File: src/rtl/in_port_pkg.sv
// Shared constants for the buffered input port: status word layout and the Count width helper.
package in_port_pkg;

  localparam int ST_EMPTY    = 0;
  localparam int ST_READY    = 1;
  localparam int ST_OVF      = 2;
  localparam int ST_UDF      = 3;
  localparam int CNT_LSB     = 8;
  localparam int CNT_MSB     = 15;
  localparam int CNT_FIELD_W = CNT_MSB - CNT_LSB + 1;

  // Count must represent 0..depth inclusive, hence one bit more than a pointer.
  function automatic int count_width(input int depth);
    return $clog2(depth) + 1;
  endfunction

endpackage

File: src/rtl/fifo_ram.sv
// DEPTH x DATA_WIDTH storage: one synchronous write port, one asynchronous read port.
module fifo_ram #(
  parameter int DATA_WIDTH = 32,
  parameter int DEPTH      = 8
) (
  input  logic                     clk,
  input  logic                     we,
  input  logic [$clog2(DEPTH)-1:0] waddr,
  input  logic [DATA_WIDTH-1:0]    wdata,
  input  logic [$clog2(DEPTH)-1:0] raddr,
  output logic [DATA_WIDTH-1:0]    rdata
);

  logic [DATA_WIDTH-1:0] mem [DEPTH];

  // NOTE: storage has no reset; Count gates every read, so stale contents are never observed.
  always_ff @(posedge clk) begin
    if (we) mem[waddr] <= wdata;
  end

  assign rdata = mem[raddr];

endmodule

File: src/rtl/in_port_fifo.sv
// Buffered first-word-fall-through input port with back-pressure, occupancy and sticky error flags.
// Optional status readback on BusMuxIn is enabled by defining IN_PORT_STATUS_EN.
module in_port_fifo
  import in_port_pkg::*;
#(
  parameter int DATA_WIDTH = 32,
  parameter int DEPTH      = 8
) (
  input  logic                          Clock,
  input  logic                          Clear,
  input  logic                          Strobe,
  input  logic [DATA_WIDTH-1:0]         Input,
  input  logic                          RINout,
`ifdef IN_PORT_STATUS_EN
  input  logic                          StatusOut,
`endif
  output logic [DATA_WIDTH-1:0]         BusMuxIn,
  output logic                          Ready,
  output logic                          Empty,
  output logic [count_width(DEPTH)-1:0] Count,
  output logic                          Overflow,
  output logic                          Underflow
);

  localparam int PTR_W = $clog2(DEPTH);
  localparam int CNT_W = count_width(DEPTH);

  logic [PTR_W-1:0]      head, tail;
  logic [DATA_WIDTH-1:0] head_word, status_word;
  logic                  status_sel, full, pop_req, do_pop, do_push, drop;

`ifdef IN_PORT_STATUS_EN
  assign status_sel = StatusOut;
`else
  assign status_sel = 1'b0;
`endif

  assign full  = (Count == CNT_W'(DEPTH));
  assign Empty = (Count == '0);
  assign Ready = !full;

  // A status read suppresses the pop entirely, including the underflow check.
  assign pop_req = RINout && !status_sel;
  assign do_pop  = pop_req && !Empty;
  assign do_push = Strobe && (!full || do_pop);
  assign drop    = Strobe && !do_push;

  fifo_ram #(.DATA_WIDTH(DATA_WIDTH), .DEPTH(DEPTH)) u_ram (
    .clk  (Clock),
    .we   (do_push),
    .waddr(tail),
    .wdata(Input),
    .raddr(head),
    .rdata(head_word)
  );

  // NOTE: async reset in the sensitivity list; all state updates use non-blocking assignments.
  always_ff @(posedge Clock or posedge Clear) begin
    if (Clear) begin
      head      <= '0;
      tail      <= '0;
      Count     <= '0;
      Overflow  <= 1'b0;
      Underflow <= 1'b0;
    end else begin
      if (do_push) tail <= tail + PTR_W'(1);
      if (do_pop)  head <= head + PTR_W'(1);
      if (do_push && !do_pop)      Count <= Count + CNT_W'(1);
      else if (do_pop && !do_push) Count <= Count - CNT_W'(1);
      if (drop)              Overflow  <= 1'b1;
      if (pop_req && Empty)  Underflow <= 1'b1;
    end
  end

  // NOTE: every combinational output gets a default first so no latch can be inferred.
  always_comb begin
    status_word                   = '0;
    status_word[ST_EMPTY]         = Empty;
    status_word[ST_READY]         = Ready;
    status_word[ST_OVF]           = Overflow;
    status_word[ST_UDF]           = Underflow;
    status_word[CNT_MSB:CNT_LSB]  = CNT_FIELD_W'(Count);
    if (status_sel)  BusMuxIn = status_word;
    else if (Empty)  BusMuxIn = '0;
    else             BusMuxIn = head_word;
  end

endmodule

File: config.mk
export PLATFORM = ihp-sg13g2
export DESIGN_NAME = in_port_fifo
export DESIGN_NICKNAME = d
export VERILOG_FILES = /design/src/rtl/in_port_pkg.sv /design/src/rtl/fifo_ram.sv /design/src/rtl/in_port_fifo.sv
export SDC_FILE = /design/constraint.sdc
export NUM_CORES = 1
export LEC_CHECK = 0
export BUFFER_PORTS_ARGS = -buffer_cell sg13g2_buf_1
export CORE_UTILIZATION = 45
export DETAILED_ROUTE_END_ITERATION = 16
export HOLD_SLACK_MARGIN = 0.15
export PLACE_DENSITY_LB_ADDON = 0.25
export SLEW_MARGIN = 10
export SYNTH_ARGS = -nofsm -noshare
export SYNTH_HDL_FRONTEND = slang
export SYNTH_SLANG_ARGS = --single-unit
File: constraint.sdc
create_clock -name Clock -period 1.5 [get_ports Clock]
set_input_delay 0.15 -clock Clock [delete_from_list [all_inputs] [get_ports Clock]]
set_output_delay 0.15 -clock Clock [all_outputs]
set_load 0.05 [all_outputs]
==> flow_metrics.env, run 1 <==
export IMPL_drive_gt1_frac=0.161
export IMPL_reg2reg_from="Count[0]$_DFFE_PP0P_"
export IMPL_skew_ns=0.00849
export IMPL_grt_usage=0.0726
export IMPL_cts_buffers=43
export IMPL_final_hold_violation_count=0
export IMPL_clock_path_buffers=3
export IMPL_fin_cells=1241
export IMPL_crit_arrival_ns=1.30
export IMPL_drv_cap=0
export IMPL_syn_cell_area_mm2=0.0225
export IMPL_cts_tree="done"
export IMPL_rows=58
export IMPL_relSlewSlack=0.883
export IMPL_start_kind="flop"
export IMPL_cts_htree_levels=3
export IMPL_r2r_slack_ns=0.11
export IMPL_rr_endpoint="u_ram.mem[1][9]$_DFFE_PP_"
export IMPL_ys_warn_count=1
export IMPL_worst_pin_slew_ns=0.293
export IMPL_final_area_mm2=0.0285
export IMPL_worstPathCellList="buf_16 -> buf_16 -> buf_16 -> mux4_1 -> a22oi_1 -> inv_2 -> buf_8"
export IMPL_diodes=0
export IMPL_finalSetupViolCount=0
export IMPL_finalNetCount=1272
export IMPL_antenna_found_initial=0
export IMPL_start_util=0.460
export IMPL_ios=76
export IMPL_power_density_mw_per_mm2=1220
export IMPL_min_period_over_period=0.968
export IMPL_min_path_type="in2reg"
export IMPL_utilization=0.583
export IMPL_cp_max_fo=8
export IMPL_via_per_inst=5.66
export IMPL_overflow=0
export IMPL_path_common_cell="buf_16"
export IMPL_synth_seq_cells=268
export IMPL_required_ns=1.35
export IMPL_cts_root_buf="buf_8"
export IMPL_die_w_um=259
export IMPL_p_total_mw=34.9
export IMPL_die_y_um=259
export IMPL_wl_per_cell_um=29.4
export IMPL_synth_top_cell_by_area="dfrbpq_1"
export IMPL_grt_pass1_wl_mm=56.8
export IMPL_post_route_min_period_ns=1.45
export IMPL_cp_slowest_cell="mux4_1"
export IMPL_io_buffers=75
export IMPL_whs_path_depth=2
export IMPL_drv_fanout=0
export IMPL_syn_inst=814
export IMPL_grt_pass1_vias=7948
export IMPL_synthTopCellsByArea="dfrbpq_1 (58%), mux2_1 (21%), mux4_1 (11%), a22oi_1 (1.6%), buf_8 (1.6%)"
export IMPL_path_clk_slew_ns=0.03
export IMPL_drt_iter0_drc=295
export IMPL_yosysTopAreaCellShare=0.583
export IMPL_crit_path_end_kind="output pin"
export IMPL_ant_nets=0
export IMPL_r2r_cells=7
export IMPL_dp_cells=1143
export IMPL_area_growth_syn_to_layout_pct=26.9
export IMPL_drt_wl_total_mm=36.5
export IMPL_hpwl_mm=26.7
export IMPL_n_tap_cell=0
export IMPL_avgSynthCellArea_um2=27.6
export IMPL_place_ws_ns=0.144
export IMPL_drc=0
export IMPL_p_leak_nw=1530
export IMPL_setup_ws_ns=0.0485
export IMPL_place_area_mm2=0.0254
export IMPL_hold_start="Input[14]"
export IMPL_setup_tns_ns=0
export IMPL_core_area_mm2=0.0489
export IMPL_ys_seq_area_frac=0.583
export IMPL_dr_total_vias=7019
export IMPL_fmaxAchievable_mhz=689
export IMPL_rsz0062_at_grt="true"
export IMPL_drtPass1Iterations=4
export IMPL_status="finished clean"
export IMPL_gp_congestion=0.474
export IMPL_dieArea_mm2=0.0669
export IMPL_grt_max_degree=9
export IMPL_min_to="u_ram.mem[5][14]$_DFFE_PP_"
export IMPL_report_final_slew_viol_count=0
export IMPL_holdWs_ns=0.171
export IMPL_critPathKind="reg2out"
export IMPL_ir_drop_uv=17100
export IMPL_max_stage_delay_ns=0.25
export IMPL_insertion_delay_ns=0.31
export IMPL_ys_types=34
export IMPL_clock_sinks=268
cells in the final DEF (no fill, tap or decap), drive strengths merged:
master and count:
nor4 2, nand4 1, dlygate4sd3 31, a21oi 4, and4 1, tiehi 256
and2 1, a21o 2, or2 1, nand3 7, dfrbpq 268, o21ai 6
or3 1, nor2b 5, nand3b 1, inv 38, mux2 257, xnor2 5
a22oi 34, nor3 4, nor2 6, xor2 1, buf 232, mux4 64
nand2 9, nand2b 4
metal layers:
metal   vias up  global-route usage  wire, µm
Metal2     3151               0.172     19500
Metal1     3830                   -         -
Metal4        0                   0       218
Metal5        -                   0         0
Metal3       38               0.123     16800
registers in the layout, summed over array words and instances, names as in the netlist:
register / flops
Count: 4
Overflow: 1
Underflow: 1
head: 3
tail: 3
u_ram.mem: 256
Yosys cell counts:
library cell,instances
nor2_1,4
inv_1,37
xnor2_1,5
nor2_2,2
xor2_1,1
mux2_1,257
nor2b_2,1
buf_4,16
or3_1,1
and2_1,1
nor2b_1,4
buf_2,15
nor3_1,1
nand2_1,8
buf_1,46
nor4_1,1
nand2_2,1
o21ai_1,6
dfrbpq_1,268
nand4_1,1
nor4_2,1
or2_1,1
nand2b_1,4
nand3_1,7
buf_8,15
and4_1,1
mux4_1,64
a21oi_2,1
a21oi_1,3
tiehi,1
a22oi_1,34
nand3b_1,1
a21o_1,2
nor3_2,3
cell type report:
class	count	area (µm²)
Clock inverter	1	10.9
Fill cell	2323	20400
Inverter	37	259
Clock buffer	49	2030
Timing Repair Buffer	214	3140
Multi-Input combinational cell	416	8110
Sequential cell	268	13100
Tie cell	256	1860
report_power, final:
| group | total (mW) | switching (mW) | internal, mW |
|---|---|---|---|
| logic | 12.7 | 5.23 | 7.43 |
| registers | 15.8 | 1.23 | 14.6 |
| clock network | 6.44 | 2.13 | 4.30 |
| total | 34.9 | 8.60 | 26.3 |
critical path: cells and delay by family, from the launching register on:
kind	cells	cell delay, ns
flip-flops	1	0.22
multiplexers	1	0.25
buffers and inverters	5	0.41
AO/OA/AOI/OAI	1	0.12
cell families after synthesis:
group,count (synthesis),synth area share
AND/OR/NAND/NOR,43,0.0190
other,1,0.000323
flip-flops,268,0.583
multiplexers,321,0.316
AO/OA/AOI/OAI,46,0.0218
XOR/XNOR,6,0.00387
buffers and inverters,129,0.0559
what timing repair did:
item / 4_1_cts / 5_1_grt
endpoints found under the setup margin: 31 / 48
pin swaps: 11 / 14
setup buffers: 6 / 11
hold buffers: 31 / 0
hold endpoints to repair: 198 / 0
gates resized for setup: 31 / 20
worst max path at each step:
stage                    startpoint      endpoint  depth (start not counted)
2_1_floorplan  Count[0]$_DFFE_PP0P_  BusMuxIn[30]                          7
3_3_place_gp   Count[3]$_DFFE_PP0P_  BusMuxIn[27]                          6
3_5_place_dp   Count[3]$_DFFE_PP0P_  BusMuxIn[14]                          7
4_1_cts        Count[3]$_DFFE_PP0P_  BusMuxIn[27]                          7
5_1_grt        Count[1]$_DFFE_PP0P_  BusMuxIn[12]                          8
6_report        head[0]$_DFFE_PP0P_  BusMuxIn[10]                          7
Note: power is estimated with default switching activity, not from simulation.
==> run 2: changes to the inputs <==
Settings changed: ABC_AREA from default to 1.
==> run 2 against run 1 <==
Against the previous run: worst hold slack better by 0.079 ns; worst setup slack worse by 0.023 ns; critical path depth is 1 higher; non-clock buffer count is 88 higher; first-iteration DRC count is 67% higher; register-to-register slack better by 0.02 ns; sequential power is 3% lower; largest power group unchanged.
==> flow_metrics.env, run 2 <==
export IMPL_pwr_share_seq=0.444
export IMPL_drv_cap=0
export IMPL_min_period_over_period=0.983
export IMPL_rsz0062_at_grt="true"
export IMPL_gp_congestion=0.473
export IMPL_top_register="u_ram.mem"
export IMPL_syn_cell_area_mm2=0.0225
export IMPL_synthTopCellsByArea="dfrbpq_1 (58%), o21ai_1 (12%), nand2_1 (8.5%), a21oi_1 (5.1%), nand3_1 (2.7%)"
export IMPL_skew_ns=0.00498
export IMPL_relSlewSlack=0.901
export IMPL_r2r_slack_ns=0.13
export IMPL_rows=58
export IMPL_required_ns=1.35
export IMPL_cts_buffers=43
export IMPL_grt_usage=0.0855
export IMPL_cts_htree_levels=3
export IMPL_crit_path_end_kind="output pin"
export IMPL_drc=0
export IMPL_synth_seq_cells=268
export IMPL_report_final_slew_viol_count=0
export IMPL_grt_max_degree=9
export IMPL_status="finished clean"
export IMPL_cts_root_buf="buf_8"
export IMPL_r2r_cells=10
export IMPL_ys_types=23
export IMPL_clock_sinks=268
export IMPL_hpwl_mm=32.5
export IMPL_clock_path_buffers=3
export IMPL_combPwrFrac=0.367
export IMPL_n_tap_cell=0
export IMPL_cp_max_fo=8
export IMPL_yosysTopAreaCellShare=0.583
export IMPL_ios=76
export IMPL_utilization=0.607
export IMPL_drtPass1Iterations=5
export IMPL_drv_fanout=0
export IMPL_p_leak_nw=1420
export IMPL_finalNetCount=1907
export IMPL_insertion_delay_ns=0.31
export IMPL_yosys_top_cells_count="o21ai_1 (293), dfrbpq_1 (268), nand2_1 (264), a21oi_1 (127), inv_1 (112)"
export IMPL_io_buffers=75
export IMPL_final_area_mm2=0.0297
export IMPL_avgSynthCellArea_um2=16.4
export IMPL_post_route_min_period_ns=1.47
export IMPL_synth_main_ff_cell="dfrbpq_1"
export IMPL_finalSetupViolCount=0
export IMPL_layout_cells_most_common_list="o21ai_1 (293), dfrbpq_1 (264), nand2_1 (256), tiehi (256), buf_1 (119)"
export IMPL_place_area_mm2=0.0259
export IMPL_path_clk_slew_ns=0.03
export IMPL_die_w_um=259
export IMPL_grt_pass1_wl_mm=68.2
export IMPL_antenna_found_initial=0
export IMPL_p_clk_frac=0.188
export IMPL_dr_total_vias=10300
export IMPL_largestRegisters="u_ram.mem: 256 flops, Count: 4 flops"
export IMPL_wl_per_cell_um=23.3
export IMPL_start_util=0.460
export IMPL_start_kind="flop"
export IMPL_area_growth_syn_to_layout_pct=31.9
export IMPL_min_path_type="in2async"
export IMPL_ys_seq_area_frac=0.583
export IMPL_worst_pin_slew_ns=0.247
export IMPL_via_per_inst=5.50
export IMPL_overflow=0
export IMPL_drt_wl_total_mm=43.7
export IMPL_critPathKind="reg2out"
export IMPL_fmaxAchievable_mhz=678
export IMPL_p_sw_mw=10.0
export IMPL_layout_commonest_cell="o21ai_1"
export IMPL_dieArea_mm2=0.0669
export IMPL_crit_arrival_ns=1.32
export IMPL_internal_power_mw=24.3
export IMPL_ir_drop_uv=21600
export IMPL_synth_most_common_cell="o21ai_1"
export IMPL_core_area_mm2=0.0489
export IMPL_power_share_switching=0.291
export IMPL_ys_warn_count=1
export IMPL_ant_nets=0
export IMPL_rr_endpoint="u_ram.mem[5][18]$_DFFE_PP_"
export IMPL_die_y_um=259
export IMPL_grt_pass1_vias=10700
export IMPL_cts_tree="done"
export IMPL_drt_iter0_drc=492
export IMPL_syn_inst=1374
export IMPL_reg2reg_from="Count[3]$_DFFE_PP0P_"
export IMPL_largest_register_ffs=256
export IMPL_final_hold_violation_count=0
export IMPL_synth_top_cell_by_area="dfrbpq_1"
export IMPL_drive_gt1_frac=0.136
export IMPL_power_density_mw_per_mm2=1160
export IMPL_diodes=0
run 2: cell count changes after synthesis, sizes merged, moves of 64 or more:
cell   before  now
nand2       9  269
inv        37  114
mux2      257    0
a21oi       4  127
o21ai       6  293
mux4       64    0
run 2: worst max-delay path by stage:
stage,from,end,cells past startpoint
6_report,head[0]$_DFFE_PP0P_,BusMuxIn[23],8
5_1_grt,head[1]$_DFFE_PP0P_,BusMuxIn[3],9
4_1_cts,head[0]$_DFFE_PP0P_,BusMuxIn[7],8
3_5_place_dp,Count[2]$_DFFE_PP0P_,u_ram.mem[5][25]$_DFFE_PP_,8
3_3_place_gp,Count[1]$_DFFE_PP0P_,u_ram.mem[5][25]$_DFFE_PP_,8
2_1_floorplan,Count[0]$_DFFE_PP0P_,Count[3]$_DFFE_PP0P_,12
run 2: final cells by class:
cell class	count	area [µm²]
timing repair buffer	302	4170
tie	256	1860
sequential	268	13100
fill	2507	19200
clock inverter	1	10.9
inverter	114	640
clock buffer	49	2030
multi-input combinational	886	7860
run 2: metal layers:
metal | part of all wire | GRT usage | vias up | routed length [µm]
Metal4 | 0.018 | 0.000711 | 0 | 795
Metal5 | 0 | 0 | - | 0
Metal3 | 0.44 | 0.143 | 134 | 19400
Metal1 | - | - | 5560 | -
Metal2 | 0.54 | 0.204 | 4615 | 23500
run 2: repair_timing:
action                                  CTS  global route
pin swaps                                 7            36
endpoints found under the setup margin   32           163
setup buffers                             6            15
gates resized for setup                  57           139
hold endpoints to repair                114             0
hold buffers                             34             0
run 2: power groups by stage:
stage / clock network [mW] / logic [mW] / registers (mW)
finish: 6.46 / 12.6 / 15.3
global route: 6.78 / 13.8 / 15.5
CTS: 6.51 / 11.6 / 15.2
detailed placement: 0 / 11.1 / 15.3
global placement: 0 / 10.9 / 15.2
floorplan: 0 / 6.63 / 15.1
run 2: kinds of logic after synthesis:
family          count (synthesis)  share of synthesized area
compound gates                457                      0.187
xor+xnor                        7                    0.00451
buf+inv                       219                     0.0729
flops                         268                      0.583
other cells                     1                   0.000322
simple gates                  422                      0.152
run 2: per-stage QoR:
step,power (mW),setup WS [ns],std cells,hold slack (ns),setup TNS (ns)
after floorplan,21.7,0.165,1629,0.249,0
after global placement,26.1,0.0755,1771,0.272,0
after detailed placement,26.4,0.0377,1771,0.274,0
after CTS,33.3,-0.00934,1861,0.245,-0.0271
after global routing,36.1,-0.100,1876,0.244,-1.83
final,34.3,0.0257,1876,0.250,0
run 2: critical path, stage by stage (launching register included):
cell      delay [ns]
dfrbpq_2        0.19
buf_8           0.08
nor2_2          0.13
buf_8           0.14
buf_16          0.08
a22oi_1         0.08
nand3_1         0.06
and3_1          0.14
buf_8           0.10
==> run 3: changes to the inputs <==
Settings changed: CELL_PAD_IN_SITES_DETAIL_PLACEMENT from default to 0, CELL_PAD_IN_SITES_GLOBAL_PLACEMENT from default to 1.
==> run 3 against run 2 <==
Against the previous run: the flow now finishes with violations (negative setup slack); clock-buffer cell count did not move; sequential power barely moved; fmax fell by 2.4%; worst hold slack got worse by 0.091 ns; sequential share of layout area rose by 0.74 points.
==> flow_metrics.env, run 3 (synthesis results as in run 2) <==
export IMPL_status="finished, violations left"
export IMPL_violations="negative setup slack"
export IMPL_start_kind="flop"
export IMPL_antenna_found_initial=0
export IMPL_grt_max_degree=9
export IMPL_power_density_mw_per_mm2=1150
export IMPL_drv_fanout=0
export IMPL_setup_ws_ns=-0.00985
export IMPL_wl_metal3_mm=19.6
export IMPL_drt_iter0_drc=512
export IMPL_overflow=0
export IMPL_grt_usage=0.0890
export IMPL_largestRegisters="u_ram.mem: 256 flops, Count: 4 flops"
export IMPL_clock_sinks=268
export IMPL_rsz0062_at_grt="true"
export IMPL_min_period_over_period=1.01
export IMPL_finalNetCount=1904
export IMPL_diodes=0
export IMPL_n_tap_cell=0
export IMPL_crit_path_end_kind="output pin"
export IMPL_min_path_type="in2async"
export IMPL_dr_total_vias=10400
export IMPL_path_common_cell="buf_8"
export IMPL_cp_slowest_cell="dfrbpq_2"
export IMPL_top_register="u_ram.mem"
export IMPL_ios=76
export IMPL_relSlewSlack=0.890
export IMPL_max_stage_delay_ns=0.23
export IMPL_start_util=0.460
export IMPL_path_clk_slew_ns=0.03
export IMPL_cp_max_fo=8
export IMPL_drt_wl_total_mm=44.7
export IMPL_grt_pass1_wl_mm=70.5
export IMPL_wl_metal4_um=846
export IMPL_insertion_delay_ns=0.31
export IMPL_area_growth_syn_to_layout_pct=29.7
export IMPL_cts_tree="done"
export IMPL_layout_commonest_cell="o21ai_1"
export IMPL_hpwl_mm=34.0
export IMPL_r2r_cells=13
export IMPL_core_area_mm2=0.0489
export IMPL_ir_drop_uv=28700
export IMPL_drtPass1Iterations=4
export IMPL_gp_congestion=0.466
export IMPL_dieArea_mm2=0.0669
export IMPL_p_total_mw=33.7
export IMPL_drive_gt1_frac=0.113
export IMPL_fmaxAchievable_mhz=662
export IMPL_critPathKind="reg2out"
export IMPL_worst_pin_slew_ns=0.276
export IMPL_finalSetupViolCount=3
export IMPL_crit_arrival_ns=1.36
export IMPL_via_per_inst=5.53
export IMPL_p_leak_nw=1430
export IMPL_worstPathCellList="buf_2 -> nor2_2 -> buf_8 -> buf_8 -> a22oi_1 -> nand3_1 -> and3_1 -> buf_8"
export IMPL_clock_path_buffers=3
export IMPL_top_layer="Metal5"
export IMPL_die_w_um=259
export IMPL_layout_cells_most_common_list="o21ai_1 (293), dfrbpq_1 (265), nand2_1 (263), tiehi (256), buf_1 (136)"
export IMPL_cts_htree_levels=3
export IMPL_cts_buffers=43
export IMPL_report_final_slew_viol_count=0
export IMPL_rows=58
export IMPL_cts_root_buf="buf_8"
export IMPL_drv_cap=0
export IMPL_ant_nets=0
export IMPL_drc=0
export IMPL_grt_pass1_vias=10700
export IMPL_required_ns=1.35
export IMPL_setup_tns_ns=-0.0115
export IMPL_skew_ns=0.00671
export IMPL_wl_metal2_mm=24.2
export IMPL_wl_per_cell_um=23.9
export IMPL_final_hold_violation_count=0
export IMPL_largest_register_ffs=256
export IMPL_die_y_um=259
export IMPL_post_route_min_period_ns=1.51
export IMPL_io_buffers=75
==> run 3: changes by cell type in the layout (fill, tap and decap cells not counted), moves of 4 or more <==
| cell | change |
|---|---|
| buf_2 | -19 |
| buf_1 | +17 |
| buf_4 | +12 |
| a21oi_1 | +11 |
| a21oi_2 | -11 |
| buf_16 | -9 |
| nand2_1 | +7 |
| nand2_2 | -7 |
| buf_8 | -4 |
==> run 3: timing repair <==
action | CTS | global route
gates resized for setup | 99 | 26
hold buffers | 34 | 0
hold endpoints to repair | 106 | 0
pin swaps | 21 | 17
setup endpoints to repair | 32 | 63
setup buffers | 4 | 3
==> run 3: where the power goes <==
| part | switching, mW | internal [mW] | total, mW |
|---|---|---|---|
| combinational | 6.66 | 5.29 | 11.9 |
| sequential | 1.03 | 14.2 | 15.3 |
| clock | 2.18 | 4.30 | 6.48 |
==> run 3: final cells by class <==
class	instances	area [µm²]
repair buffers	299	3790
flip-flops and latches	268	13100
multi-input cells	886	7750
clock buffers	49	2030
clock inverters	1	10.9
fillers	2592	19700
inverters	114	633
tie cells	256	1860
==> run 3: per-layer routing <==
metal,vias to the layer above,track usage
Metal1,5563,-
Metal2,4650,0.217
Metal3,144,0.145
Metal4,2,0.000259
Metal5,-,0
==> run 3: critical path, delay by kind of cell, from the launching register on <==
family / cells / cell delay, ns
buffers and inverters: 4 / 0.41
DFF: 1 / 0.23
AOI/OAI and AO/OA: 1 / 0.12
and+or+nand+nor: 3 / 0.29
==> run 3: path summary, 6_finish.rpt <==
path                                             from                         to  slack (ns)
worst min register to register  Underflow$_DFFE_PP0P_      Underflow$_DFFE_PP0P_        0.28
min in group Clock              Underflow$_DFFE_PP0P_      Underflow$_DFFE_PP0P_        0.28
worst min-delay path                            Clear       Count[3]$_DFFE_PP0P_        0.16
worst max register to register   Count[3]$_DFFE_PP0P_  u_ram.mem[1][8]$_DFFE_PP_        0.10
worst max-delay path              head[0]$_DFFE_PP0P_                BusMuxIn[2]       -0.01
max in group asynchronous                       Clear        head[1]$_DFFE_PP0P_        0.99
==> run 3: stage by stage <==
stage | hold WS [ns] | cells | cell area (µm²) | setup slack, ns | util
6_report | 0.160 | 1873 | 29200 | -0.00985 | 0.597
5_1_grt | 0.168 | 1873 | 29200 | -0.116 | 0.597
4_1_cts | 0.157 | 1870 | 29100 | -0.0252 | 0.594
3_5_place_dp | 0.275 | 1782 | 26000 | 0.0987 | 0.531
3_3_place_gp | 0.271 | 1782 | 26000 | 0.107 | 0.531
2_1_floorplan | 0.249 | 1629 | 24400 | 0.165 | -
